File: src/rtl/seg_scan_decoder_pkg.sv
// seg_scan_decoder_pkg
//   Shared constants for the scanned seven-segment frame decoder:
//   segment patterns (active-low, {g,f,e,d,c,b,a}), scanner state
//   encoding, output widths and the BCD-to-binary helper.
package seg_scan_decoder_pkg;

    localparam int SCORE_W = 11;
    localparam int BCD_W   = 4;

    // Active-low segment patterns for digits 0..9.
    localparam logic [6:0] SEG_0 = 7'b1000000;
    localparam logic [6:0] SEG_1 = 7'b1111001;
    localparam logic [6:0] SEG_2 = 7'b0100100;
    localparam logic [6:0] SEG_3 = 7'b0110000;
    localparam logic [6:0] SEG_4 = 7'b0011001;
    localparam logic [6:0] SEG_5 = 7'b0010010;
    localparam logic [6:0] SEG_6 = 7'b0000010;
    localparam logic [6:0] SEG_7 = 7'b1111000;
    localparam logic [6:0] SEG_8 = 7'b0000000;
    localparam logic [6:0] SEG_9 = 7'b0010000;

    // Scanner states.
    localparam logic [0:0] ST_SYNC    = 1'b0;
    localparam logic [0:0] ST_COLLECT = 1'b1;

    // d3*1000 + d2*100 + d1*10 + d0 built from shifted adds:
    //   1000 = 512+256+128+64+32+8, 100 = 64+32+4, 10 = 8+2.
    function automatic logic [13:0] bcd_to_bin(
        input logic [3:0] d3,
        input logic [3:0] d2,
        input logic [3:0] d1,
        input logic [3:0] d0
    );
        logic [13:0] e3, e2, e1, e0;
        e3 = {10'b0, d3};
        e2 = {10'b0, d2};
        e1 = {10'b0, d1};
        e0 = {10'b0, d0};
        return (e3 << 9) + (e3 << 8) + (e3 << 7) + (e3 << 6) + (e3 << 5) + (e3 << 3)
             + (e2 << 6) + (e2 << 5) + (e2 << 2)
             + (e1 << 3) + (e1 << 1)
             + e0;
    endfunction

endpackage

File: src/rtl/seg_scan_decoder_pattern.sv
// seg_pattern_decoder
//   Combinational inverse of the seven-segment encoder.
//   Ports:
//     seg   in  [6:0] active-low pattern {g,f,e,d,c,b,a}
//     value out [3:0] decoded digit (0 when not a digit pattern)
//     ok    out       high when seg is one of the ten digit patterns
module seg_pattern_decoder
    import seg_scan_decoder_pkg::*;
(
    input  logic [6:0] seg,
    output logic [3:0] value,
    output logic       ok
);

    always_comb begin
        value = '0;
        ok    = 1'b1;
        case (seg)
            SEG_0: value = 4'd0;
            SEG_1: value = 4'd1;
            SEG_2: value = 4'd2;
            SEG_3: value = 4'd3;
            SEG_4: value = 4'd4;
            SEG_5: value = 4'd5;
            SEG_6: value = 4'd6;
            SEG_7: value = 4'd7;
            SEG_8: value = 4'd8;
            SEG_9: value = 4'd9;
            default: ok = 1'b0;
        endcase
    end

endmodule

File: src/rtl/seg_scan_decoder.sv
// seg_scan_decoder
//   Snoops a multiplexed 4-digit seven-segment display and recovers the
//   displayed number. A frame is digits 0,1,2,3 in scan order; a complete,
//   well-formed frame of value <= 2047 is registered, anything else pulses err.
//   Ports:
//     clk_400    in        scan clock (same clock as the display mux)
//     rst        in        asynchronous active-high reset
//     seg        in  [7:0] active-low segments, seg[7]=dp (ignored)
//     an         in  [3:0] active-low digit enables, an[0]=ones
//     score      out [10:0] last accepted value, binary
//     digits     out [15:0] last accepted value, BCD {d3,d2,d1,d0}
//     valid      out       a frame has been accepted since reset
//     frame_done out       pulse per accepted frame
//     changed    out       pulse when accepted value differs (or first frame)
//     err        out       pulse per rejected frame
module seg_scan_decoder
    import seg_scan_decoder_pkg::*;
(
    input  logic                 clk_400,
    input  logic                 rst,
    input  logic [7:0]           seg,
    input  logic [3:0]           an,
    output logic [SCORE_W-1:0]   score,
    output logic [4*BCD_W-1:0]   digits,
    output logic                 valid,
    output logic                 frame_done,
    output logic                 changed,
    output logic                 err
);

    logic [0:0]       state_q;
    logic [1:0]       exp_q;
    logic [2:0]       tmo_q;
    logic             bad_q;
    logic [BCD_W-1:0] d0_q, d1_q, d2_q;

    logic             active;
    logic [1:0]       idx;
    logic [3:0]       dec_val;
    logic             dec_ok;
    logic             frame_bad;
    logic [13:0]      frame_val;
    logic             unused_dp;

    assign unused_dp = seg[7];

    seg_pattern_decoder u_pattern (
        .seg   (seg[6:0]),
        .value (dec_val),
        .ok    (dec_ok)
    );

    // Exactly one low enable selects a digit; anything else is idle.
    always_comb begin
        active = 1'b0;
        idx    = '0;
        case (an)
            4'b1110: begin active = 1'b1; idx = 2'd0; end
            4'b1101: begin active = 1'b1; idx = 2'd1; end
            4'b1011: begin active = 1'b1; idx = 2'd2; end
            4'b0111: begin active = 1'b1; idx = 2'd3; end
            default: ;
        endcase
    end

    // Index 3 is never stored; it is folded straight into the value.
    assign frame_bad = bad_q | ~dec_ok;
    assign frame_val = bcd_to_bin(dec_val, d2_q, d1_q, d0_q);

    always_ff @(posedge clk_400 or posedge rst) begin
        if (rst) begin
            state_q    <= ST_SYNC;
            exp_q      <= '0;
            tmo_q      <= '0;
            bad_q      <= 1'b0;
            d0_q       <= '0;
            d1_q       <= '0;
            d2_q       <= '0;
            score      <= '0;
            digits     <= '0;
            valid      <= 1'b0;
            frame_done <= 1'b0;
            changed    <= 1'b0;
            err        <= 1'b0;
        end else begin
            frame_done <= 1'b0;
            changed    <= 1'b0;
            err        <= 1'b0;
            case (state_q)
                ST_SYNC: begin
                    if (active && idx == 2'd0) begin
                        d0_q    <= dec_val;
                        bad_q   <= ~dec_ok;
                        exp_q   <= 2'd1;
                        tmo_q   <= '0;
                        state_q <= ST_COLLECT;
                    end
                end
                ST_COLLECT: begin
                    if (!active) begin
                        // Seventh consecutive idle cycle abandons the frame.
                        if (tmo_q == 3'd6) begin
                            err     <= 1'b1;
                            state_q <= ST_SYNC;
                            exp_q   <= '0;
                            tmo_q   <= '0;
                            bad_q   <= 1'b0;
                        end else begin
                            tmo_q <= tmo_q + 3'd1;
                        end
                    end else if (idx == exp_q) begin
                        tmo_q <= '0;
                        case (idx)
                            2'd1:    d1_q <= dec_val;
                            2'd2:    d2_q <= dec_val;
                            default: ;
                        endcase
                        if (idx == 2'd3) begin
                            state_q <= ST_SYNC;
                            exp_q   <= '0;
                            bad_q   <= 1'b0;
                            if (frame_bad || frame_val > 14'd2047) begin
                                err <= 1'b1;
                            end else begin
                                score      <= frame_val[SCORE_W-1:0];
                                digits     <= {dec_val, d2_q, d1_q, d0_q};
                                valid      <= 1'b1;
                                frame_done <= 1'b1;
                                changed    <= !valid || (frame_val[SCORE_W-1:0] != score);
                            end
                        end else begin
                            exp_q <= exp_q + 2'd1;
                            bad_q <= frame_bad;
                        end
                    end else begin
                        // Out-of-order digit: reject; a fresh index 0 restarts.
                        err   <= 1'b1;
                        tmo_q <= '0;
                        if (idx == 2'd0) begin
                            d0_q  <= dec_val;
                            bad_q <= ~dec_ok;
                            exp_q <= 2'd1;
                        end else begin
                            state_q <= ST_SYNC;
                            exp_q   <= '0;
                            bad_q   <= 1'b0;
                        end
                    end
                end
                default: state_q <= ST_SYNC;
            endcase
        end
    end

endmodule

File: config.mk
export PLATFORM = ihp-sg13g2
export DESIGN_NAME = seg_scan_decoder
export DESIGN_NICKNAME = d
export VERILOG_FILES = /design/src/rtl/seg_scan_decoder_pkg.sv /design/src/rtl/seg_scan_decoder_pattern.sv /design/src/rtl/seg_scan_decoder.sv
export SDC_FILE = /design/constraint.sdc
export NUM_CORES = 1
export LEC_CHECK = 0
export ABC_AREA = 1
export BUFFER_PORTS_ARGS = -buffer_cell sg13g2_buf_1
export CORE_MARGIN = 25
export CORE_UTILIZATION = 60
export DETAILED_ROUTE_END_ITERATION = 10
export GPL_TIMING_DRIVEN = 0
export MAX_ROUTING_LAYER = Metal4
export PLACE_DENSITY = 0.82
export SYNTH_ARGS = -nofsm -noshare
export SYNTH_HDL_FRONTEND = slang
export SYNTH_SLANG_ARGS = --single-unit
File: constraint.sdc
create_clock -name clk_400 -period 2.5 [get_ports clk_400]
set_input_delay 0.125 -clock clk_400 [delete_from_list [all_inputs] [get_ports clk_400]]
set_output_delay 0.125 -clock clk_400 [all_outputs]
set_load 0.02 [all_outputs]
==> results of run 1 <==
-- worst max-delay path: cells and delay by family (launching register included) --
kind,cells,cell delay (ns)
AOI/OAI and AO/OA,3,0.31
DFF,1,0.23
and+or+nand+nor,16,1.17
buffers and inverters,9,0.73
-- power breakdown --
group | total [uW] | switching, uW | internal (uW)
registers | 1160 | 27.7 | 1140
clock network | 317 | 176 | 141
logic | 352 | 209 | 143
total | 1830 | 413 | 1420
-- flip-flops by register name, summed over array words and instances, names as in the netlist --
| register | count |
|---|---|
| exp_q | 2 |
| state_q | 1 |
| valid | 1 |
| d0_q | 4 |
| frame_done | 1 |
| d1_q | 4 |
| score | 11 |
| changed | 1 |
| err | 1 |
| d2_q | 4 |
| bad_q | 1 |
| tmo_q | 3 |
| digits | 15 |
-- area by class of cell --
class	count	area share [%]
Inverter	67	4.66
Buffer	11	3.42
Clock buffer	9	1.57
Clock inverter	7	0.457
Timing Repair Buffer	129	13.5
Sequential cell	49	28.9
Multi-Input combinational cell	406	47.5
-- placed cells by master, fill, tap and decap left out, types with 2 or more instances in the layout --
master	n
or2_1	2
nor3_1	6
nor2b_1	10
dfrbpq_2	6
xnor2_1	32
nand2b_2	2
buf_16	7
nor2b_2	4
buf_8	7
buf_1	120
nand2_1	94
dfrbpq_1	43
buf_2	6
o21ai_1	16
inv_1	63
nor2_1	31
a21oi_1	16
buf_4	9
a22oi_1	3
nand2b_1	14
and2_1	3
nand2_2	92
inv_2	10
nor2_2	15
a21oi_2	5
xor2_1	10
nand4_1	4
nand3_1	42
nand3b_1	3
-- metal layers --
metal | wire length (um) | up-vias
Metal1 | - | 1977
Metal2 | 8230 | 1695
Metal3 | 5290 | 160
Metal4 | 756 | 0
Metal5 | 0 | -
-- metrics by stage --
stage	utilization [%]	cells	instance area [um^2]	TNS [ns]
6_report	73.6	678	8340	-0.937
3_3_place_gp	64.2	579	7270	-0.643
4_1_cts	69.5	639	7870	-0.0186
2_1_floorplan	-	536	6960	0
5_1_grt	73.6	678	8340	-5.69
3_5_place_dp	65.1	593	7370	-12.94
-- worst paths after layout --
kind / from / endpoint / slack, ns / depth (start not counted)
min in group asynchronous: rst / d1_q[3]$_DFFE_PP0P_ / 0.36 / 3
setup / recovery: d0_q[3]$_DFFE_PP0P_ / digits[11]$_DFFE_PP0P_ / -0.07 / 28
hold reg to reg: digits[14]$_DFFE_PP0P_ / digits[14]$_DFFE_PP0P_ / 0.28 / 1
hold / removal: an[2] / err$_DFF_PP0_ / 0.26 / 5
max in group asynchronous: rst / tmo_q[2]$_DFFE_PP0P_ / 1.80 / 4
setup reg to reg: d0_q[3]$_DFFE_PP0P_ / digits[11]$_DFFE_PP0P_ / -0.07 / 28
-- repair_timing --
action / 4_1_cts / 5_1_grt
hold endpoints to repair: 0 / 0
pin swaps: 21 / 35
hold buffers: 0 / 0
gates resized for setup: 25 / 37
setup buffers: 31 / 47
endpoints found under the setup margin: 26 / 29
cloned: 0 / 0
-- cell families after synthesis --
group	after synthesis	share of synthesized area [%]
flip-flops	49	34.5
buffers and inverters	81	9.98
XOR/XNOR	42	8.76
AO/OA/AOI/OAI	41	5.71
AND/OR/NAND/NOR	323	41.1
==> results.toml, run 1 <==
[outcome]
status = "complete, but fails checks"
violations = "setup timing"

[grt]
grt_max_degree = 9
grt_pass1_vias = 3551
grtUsagemetal3_pct = 10.3
grt_use_total_pct = 10.4
metal2_usage_pct = 21.1
grt_pass1_wl_um = 21700
grt_overflow = 0
antenna_found_initial = 0
grt-busiest-layer = "Metal2"
grt.metal4_usage_pct = 0

[worst_setup_path]
worstPathRequired_ns = 2.62
worstPathArrival_ns = 2.69
slowest_delay_ns = 0.23
crit_slowest_cell = "dfrbpq_2"
worstSetupStartpointType = "flop"
cp-end-kind = "flop"
path_class = "flop to flop"
path_common_cell = "nand2_2"
path_max_fanout = 8

[floorplanning]
nWellTaps = 0
rows = 28
die_area_um2 = 24900
start_util_pct = 61.4
fp.dieW_um = 158
ios = 45
design.core.area_um2 = 11300
chipHeight_um = 158

[yosys]
ys_ff_latch = 49
synth_area_per_cell_um2 = 13.0
syn-num-nets = 550
ys_warn_count = 1
synth.distinct_cells = 31
syn-cell-area_um2 = 6960
yosysMostFrequentCell = "nand2_1"
ys.flop_type = "dfrbpq_1"
synth_top_area_share_pct = 34.5
ys_top_cells_by_area = "dfrbpq_1 34%, nand2_2 12%, nand2_1 12%"
yosysSeqAreaShare_pct = 34.5
syn_inst = 536
synth_top_cell_by_area = "dfrbpq_1"
synthTopCellsByCount = "111 x nand2_1, 75 x nand2_2, 61 x inv_1"

[final_layout]
drive_gt1_share_pct = 24.2
multi_input_area_um2 = 3960
area_delta_synth_final_pct = 19.8
layout.area.seq_um2 = 2410
finalNetCount = 687
filler_cell_count = 517
num_antenna_cells = 0

[power_and_ir_drop]
ir_drop_uv = 3540
power_leakage_uw = 0.244
power.total_uw = 1830
p_per_area_nw_per_um2 = 220

[worst_hold_path]
hp-class = "input port to flop"

[timing]
clock_skew_ns = 0.00559
report.final.slew_viol_count = 0
timing.fmax_ghz = 0.388
finalSetupViolCount = 21
max_slew_margin_pct = 89.2
drv_fanout = 0
tightest_slew_ns = 0.270
period_share_pct = 103
layout_setup_ws_ns = -0.0750
holdWs_ns = 0.260
finalHoldViolations = 0
fin_crit_ns = 2.57
rsz0062_at_grt = "true"

[placed_design]
gp_congestion = 0.579
dp_hpwl_um = 10500
pre_cts_ws_ns = -0.669
io_buffers = 43

[clock_network]
clk_pin_slew_ns = 0.05
root_buffer = "buf_4"
cts_tree = "built"
numCtsBuffers = 9
clk_latency_ns = 0.23
clkSinkCount = 49
cts.path.max_buffers = 2
htree_levels = 3

[drt]
drt-pass1-iter-count = 4
routed_wl_um = 14300
drc = 0
dr_total_vias = 3832
wire_per_inst_um = 21.1
drt_iter0_markers = 285
ant_nets = 0
viasPerCell = 5.65

[run]
drv_cap = 0
No activity file was read; power rests on OpenSTA's default activity.
==> inputs of run 2 (changes only) <==
--- a/config.mk
+++ b/config.mk
@@ -13,6 +13,7 @@
 export GPL_TIMING_DRIVEN = 0
 export MAX_ROUTING_LAYER = Metal4
 export PLACE_DENSITY = 0.82
+export SKIP_CTS_REPAIR_TIMING = 1
 export SYNTH_ARGS = -nofsm -noshare
 export SYNTH_HDL_FRONTEND = slang
 export SYNTH_SLANG_ARGS = --single-unit
==> run 2 against run 1 <==
Net effect:
- the run still ends with setup timing unresolved
- clock power is essentially flat
- flip-flop and latch count is the same
- register-to-register slack is essentially flat
- die area is the same
- via count shrank 4.6%
- setup slack is essentially flat
- critical path depth shrank 1
- final cell count shrank 5.0%
- clock skew shrank 0.00052 ns
- combinational power shrank 5%
- non-clock buffer count shrank 34
- critical path type unchanged
- critical endpoint is now score[10]$_DFFE_PP0P_
- largest power group unchanged
- highest routed layer unchanged
==> results.toml, run 2 (synthesis results as in run 1) <==
[worst_setup_path]
r2r-end = "score[10]$_DFFE_PP0P_"
worstSetupStartpointType = "flop"
path_max_fanout = 8
path_common_cell = "nand2_2"
r2r_start = "d2_q[0]$_DFFE_PP0P_"
cpLargestDelayFamily = "simple AND/OR/NAND/NOR gates"
worstPathRequired_ns = 2.61
worst-r2r-setup-slack_ns = -0.08
path_class = "flop to flop"
crit_slowest_cell = "nand3_1"
slowest_delay_ns = 0.21
rr_worst_depth = 27
worstPathArrival_ns = 2.69
critPathBufInv = 7
cp-end-kind = "flop"

[final_layout]
multi_input_area_um2 = 3930
area_delta_synth_final_pct = 16.3
top_register = "digits"
top_regs = "digits (15), score (11)"
drive_gt1_share_pct = 23.6
final_cell_mix = "99 x nand2_1, 87 x nand2_2, 86 x buf_1"
final_common_cell = "nand2_1"
finalInstanceArea_um2 = 8090
filler_cell_count = 551
largest_reg_flops = 15
layout.area.seq_um2 = 2410
num_antenna_cells = 0
finalNetCount = 653

[timing]
rsz0062_at_grt = "true"
finalHoldViolations = 0
finalSetupViolCount = 22
layout_setup_ws_ns = -0.0750
timing.fmax_ghz = 0.388
period_share_pct = 103
tightest_slew_ns = 0.262
report.final.slew_viol_count = 0
drv_fanout = 0
max_slew_margin_pct = 89.6
clock_skew_ns = 0.00507
fin_crit_ns = 2.58

[floorplanning]
die_area_um2 = 24900
design.core.area_um2 = 11300
fp.dieW_um = 158
ios = 45
rows = 28
start_util_pct = 61.4
nWellTaps = 0
chipHeight_um = 158

[drt]
wire_per_inst_um = 21.1
drc = 0
ant_nets = 0
drt-pass1-iter-count = 4
dr_total_vias = 3655
viasPerCell = 5.68
drt_iter0_markers = 249
routed_wl_um = 13600

[grt]
antenna_found_initial = 0
grt_overflow = 0
grt_use_total_pct = 9.93
grt_max_degree = 9
grt_pass1_vias = 3395
grt_pass1_wl_um = 20600

[power_and_ir_drop]
ir_drop_uv = 4900
power.total_uw = 1820
power_frac_seq_pct = 64.1
p_switching_uw = 405
power.internal_uw = 1410
power_leakage_uw = 0.254
p_per_area_nw_per_um2 = 224
pwr-share-clk_pct = 17.5
switching_share_pct = 22.3
power_frac_comb_pct = 18.5

[worst_hold_path]
min_to = "changed$_DFF_PP0_"
hp-class = "input port to flop"
holdPathStages = 5
hp-start = "an[2]"

[placed_design]
gp_congestion = 0.579
dp_hpwl_um = 10500
place_area_um2 = 7370
pre_cts_ws_ns = -0.669
io_buffers = 43

[outcome]
status = "complete, but fails checks"
violations = "setup timing"

[clock_network]
clkSinkCount = 49
cts_tree = "built"
clk_latency_ns = 0.23
cts.path.max_buffers = 2
numCtsBuffers = 9
htree_levels = 3
clk_pin_slew_ns = 0.05
root_buffer = "buf_4"

[run]
drv_cap = 0
run 2: area by class of cell:
class                           instances  share of cell area (%)
Multi-Input combinational cell        406                    48.6
Sequential cell                        49                    29.7
Timing Repair Buffer                   94                    11.0
Inverter                               67                    4.77
Buffer                                 12                    3.81
Clock buffer                            9                    1.61
Clock inverter                          7                   0.471
run 2: metal layers:
layer | GRT usage, % | vias to the layer above | wire length [um]
Metal1 | - | 1909 | -
Metal2 | 20.0 | 1617 | 7720
Metal3 | 9.81 | 129 | 5160
Metal4 | 0 | 0 | 690
Metal5 | - | - | 0
run 2: power groups by stage:
stage / Combinational [uW] / Sequential, uW / Clock [uW]
floorplan: 244 / 1170 / 0
global placement: 289 / 1180 / 0
detailed placement: 310 / 1180 / 0
CTS: 311 / 1160 / 319
global route: 378 / 1170 / 350
finish: 335 / 1160 / 317
run 2: worst register-to-register path, stage by stage (launching register included):
cell	delay [ns]
dfrbpq_1	0.19
buf_8	0.09
xnor2_1	0.13
buf_1	0.09
o21ai_1	0.15
xnor2_1	0.15
buf_2	0.12
nand2_2	0.07
nand2_2	0.05
xnor2_1	0.12
inv_1	0.08
nand2_2	0.05
nand2_2	0.05
nand2_2	0.03
nand2_2	0.06
nand2_2	0.05
nand2_2	0.06
nand2_2	0.05
nand2_2	0.06
nand2_2	0.05
nand2_2	0.08
a21oi_2	0.09
nand3_1	0.21
buf_8	0.15
buf_16	0.08
buf_1	0.08
nand2_2	0.04
nand2_2	0.04
run 2: per-stage QoR:
| stage | setup TNS, ns | utilization (%) | instances | hold WS [ns] |
|---|---|---|---|---|
| finish | -1.29 | 71.4 | 644 | 0.250 |
| global route | -6.87 | 71.4 | 644 | 0.262 |
| CTS | -8.74 | 66.6 | 609 | 0.236 |
| detailed placement | -12.94 | 65.1 | 593 | 0.268 |
| global placement | -0.643 | 64.2 | 579 | 0.262 |
| floorplan | 0 | - | 536 | 0.274 |
run 2: worst max path at each step:
| stage | from | end | slack (ns) | cells past startpoint |
|---|---|---|---|---|
| 3_3_place_gp | seg[2] | score[5]$_DFFE_PP0P_ | -0.04 | 26 |
| 5_1_grt | d0_q[3]$_DFFE_PP0P_ | score[6]$_DFFE_PP0P_ | -0.28 | 29 |
| 4_1_cts | d2_q[0]$_DFFE_PP0P_ | digits[12]$_DFFE_PP0P_ | -0.50 | 26 |
| 2_1_floorplan | d1_q[0]$_DFFE_PP0P_ | score[8]$_DFFE_PP0P_ | 0.39 | 23 |
| 3_5_place_dp | seg[5] | digits[12]$_DFFE_PP0P_ | -0.67 | 29 |
| 6_report | d2_q[0]$_DFFE_PP0P_ | score[10]$_DFFE_PP0P_ | -0.08 | 27 |
==> inputs of run 3 (changes only) <==
--- a/config.mk
+++ b/config.mk
@@ -8,11 +8,10 @@
 export ABC_AREA = 1
 export BUFFER_PORTS_ARGS = -buffer_cell sg13g2_buf_1
 export CORE_MARGIN = 25
-export CORE_UTILIZATION = 60
+export CORE_UTILIZATION = 55
 export DETAILED_ROUTE_END_ITERATION = 10
-export GPL_TIMING_DRIVEN = 0
 export MAX_ROUTING_LAYER = Metal4
-export PLACE_DENSITY = 0.82
+export PLACE_DENSITY = 0.76
 export SKIP_CTS_REPAIR_TIMING = 1
 export SYNTH_ARGS = -nofsm -noshare
 export SYNTH_HDL_FRONTEND = slang
==> run 3 against run 2 <==
Net effect:
- the flow now finishes without violations
- design area shrank 5.5%
- maximum frequency is 9.7% higher
- clock skew shrank 0.0010 ns
- combinational power shrank 7.5%
- sequential power about the same
- critical path depth down 2
- largest power group unchanged
- highest routed layer unchanged
- critical endpoint is now digits[7]$_DFFE_PP0P_
- global-route usage decreased by 1.3 points
==> results.toml, run 3 (synthesis results as in run 1) <==
[final_layout]
final_cell_mix = "106 x nand2_1, 84 x buf_1, 80 x nand2_2"
filler_cell_count = 677
top_register = "digits"
finalNetCount = 642
utilization_pct = 62.4
largest_reg_flops = 15
final_common_cell = "nand2_1"
num_antenna_cells = 0
area_delta_synth_final_pct = 9.93
drive_gt1_share_pct = 21.2
top_regs = "digits (15), score (11)"

[timing]
max_slew_margin_pct = 90.5
finalHoldViolations = 0
period_share_pct = 93.9
report.final.slew_viol_count = 0
clock_skew_ns = 0.00404
timing.fmax_ghz = 0.426
drv_fanout = 0
finalSetupViolCount = 0
tightest_slew_ns = 0.239
holdWs_ns = 0.110
fin_crit_ns = 2.35

[worst_setup_path]
path_common_cell = "nand2_2"
worstPathArrival_ns = 2.46
path_max_fanout = 8
worstSetupStartpointType = "flop"
worstPathRequired_ns = 2.62
worst-r2r-setup-slack_ns = 0.15
path_class = "flop to flop"
cpLargestDelayFamily = "simple AND/OR/NAND/NOR gates"
crit_slowest_cell = "dfrbpq_2"
critPathBufInv = 4
cp-end-kind = "flop"
slowest_delay_ns = 0.21

[floorplanning]
rows = 29
fp.dieW_um = 162
ios = 45
nWellTaps = 0
die_area_um2 = 26400
start_util_pct = 56.8
chipHeight_um = 162
design.core.area_um2 = 12300

[power_and_ir_drop]
power_leakage_uw = 0.325
ir_drop_uv = 4060
p_per_area_nw_per_um2 = 234

[grt]
grt_overflow = 0
grt_pass1_vias = 3329
antenna_found_initial = 0
grt_pass1_wl_um = 19500
grt_max_degree = 9
grt_use_total_pct = 8.66

[clock_network]
clk_pin_slew_ns = 0.05
numCtsBuffers = 9
cts_tree = "built"
htree_levels = 3
clk_latency_ns = 0.23
clkSinkCount = 49
cts.path.max_buffers = 2
root_buffer = "buf_4"

[worst_hold_path]
hp-class = "input port to async pin"

[drt]
viasPerCell = 5.39
drt-pass1-iter-count = 4
routed_wl_um = 12000
dr_total_vias = 3411
drt_iter0_markers = 170
ant_nets = 0
wire_per_inst_um = 19.0
drc = 0
wl_metal3_um = 4960
wl_metal2_um = 6640
metal4_length_um = 426

[run]
drv_cap = 0

[outcome]
status = "finished, final reports clean"

[placed_design]
gp_congestion = 0.649
dp_hpwl_um = 9890
io_buffers = 43
[run 3: worst paths after layout]
check	from	endpoint	cells after the start
worst min register to register	digits[15]$_DFFE_PP0P_	digits[15]$_DFFE_PP0P_	1
worst max-delay path	d0_q[3]$_DFFE_PP0P_	digits[7]$_DFFE_PP0P_	25
max in group asynchronous	rst	d2_q[3]$_DFFE_PP0P_	4
min in group clk_400	an[0]	state_q$_DFF_PP0_	4
worst max register to register	d0_q[3]$_DFFE_PP0P_	digits[7]$_DFFE_PP0P_	25
worst min-delay path	rst	score[0]$_DFFE_PP0P_	2
[run 3: metrics by stage]
stage                     setup WS (ns)  std cells  total power [uW]  area (um^2)  setup TNS (ns)
after floorplan                   0.388        536              1420         6960               0
after global placement           0.0709        594              1460         7230               0
after detailed placement        -0.0104        594              1480         7230         -0.0489
after CTS                        0.0338        610              1790         7400               0
after global routing            -0.0503        633              1880         7650          -0.467
final                             0.152        633              1790         7650               0
[run 3: final cells by class]
class | instances | area [um^2] | area share (%)
multi-input cells | 406 | 3890 | 50.9
flip-flops and latches | 49 | 2410 | 31.5
repair buffers | 95 | 797 | 10.4
inverters | 67 | 381 | 4.98
clock buffers | 9 | 131 | 1.71
clock inverters | 7 | 38.1 | 0.498
[run 3: worst register-to-register path, delay by kind of cell, from the launching register on]
kind	cells	stage delay, ns
xor gates and xnor gates	2	0.33
and+or+nand+nor	16	1.06
DFF	1	0.21
buffers and inverters	4	0.35
AOI/OAI and AO/OA	3	0.29
[run 3: where the power goes]
part           switching [uW]  internal (uW)  total, uW
clock network             175            141        316
logic                     185            125        310
registers                28.0           1140       1160
total                     388           1400       1790
[run 3: layer usage]
layer   vias to the layer above  part of all wire, %  GRT usage [%]
Metal2                     1452                   55           16.5
Metal3                       74                   41           9.20
Metal4                        0                  3.5          0.121
Metal5                        -                    0              -
Metal1                     1885                    -              -
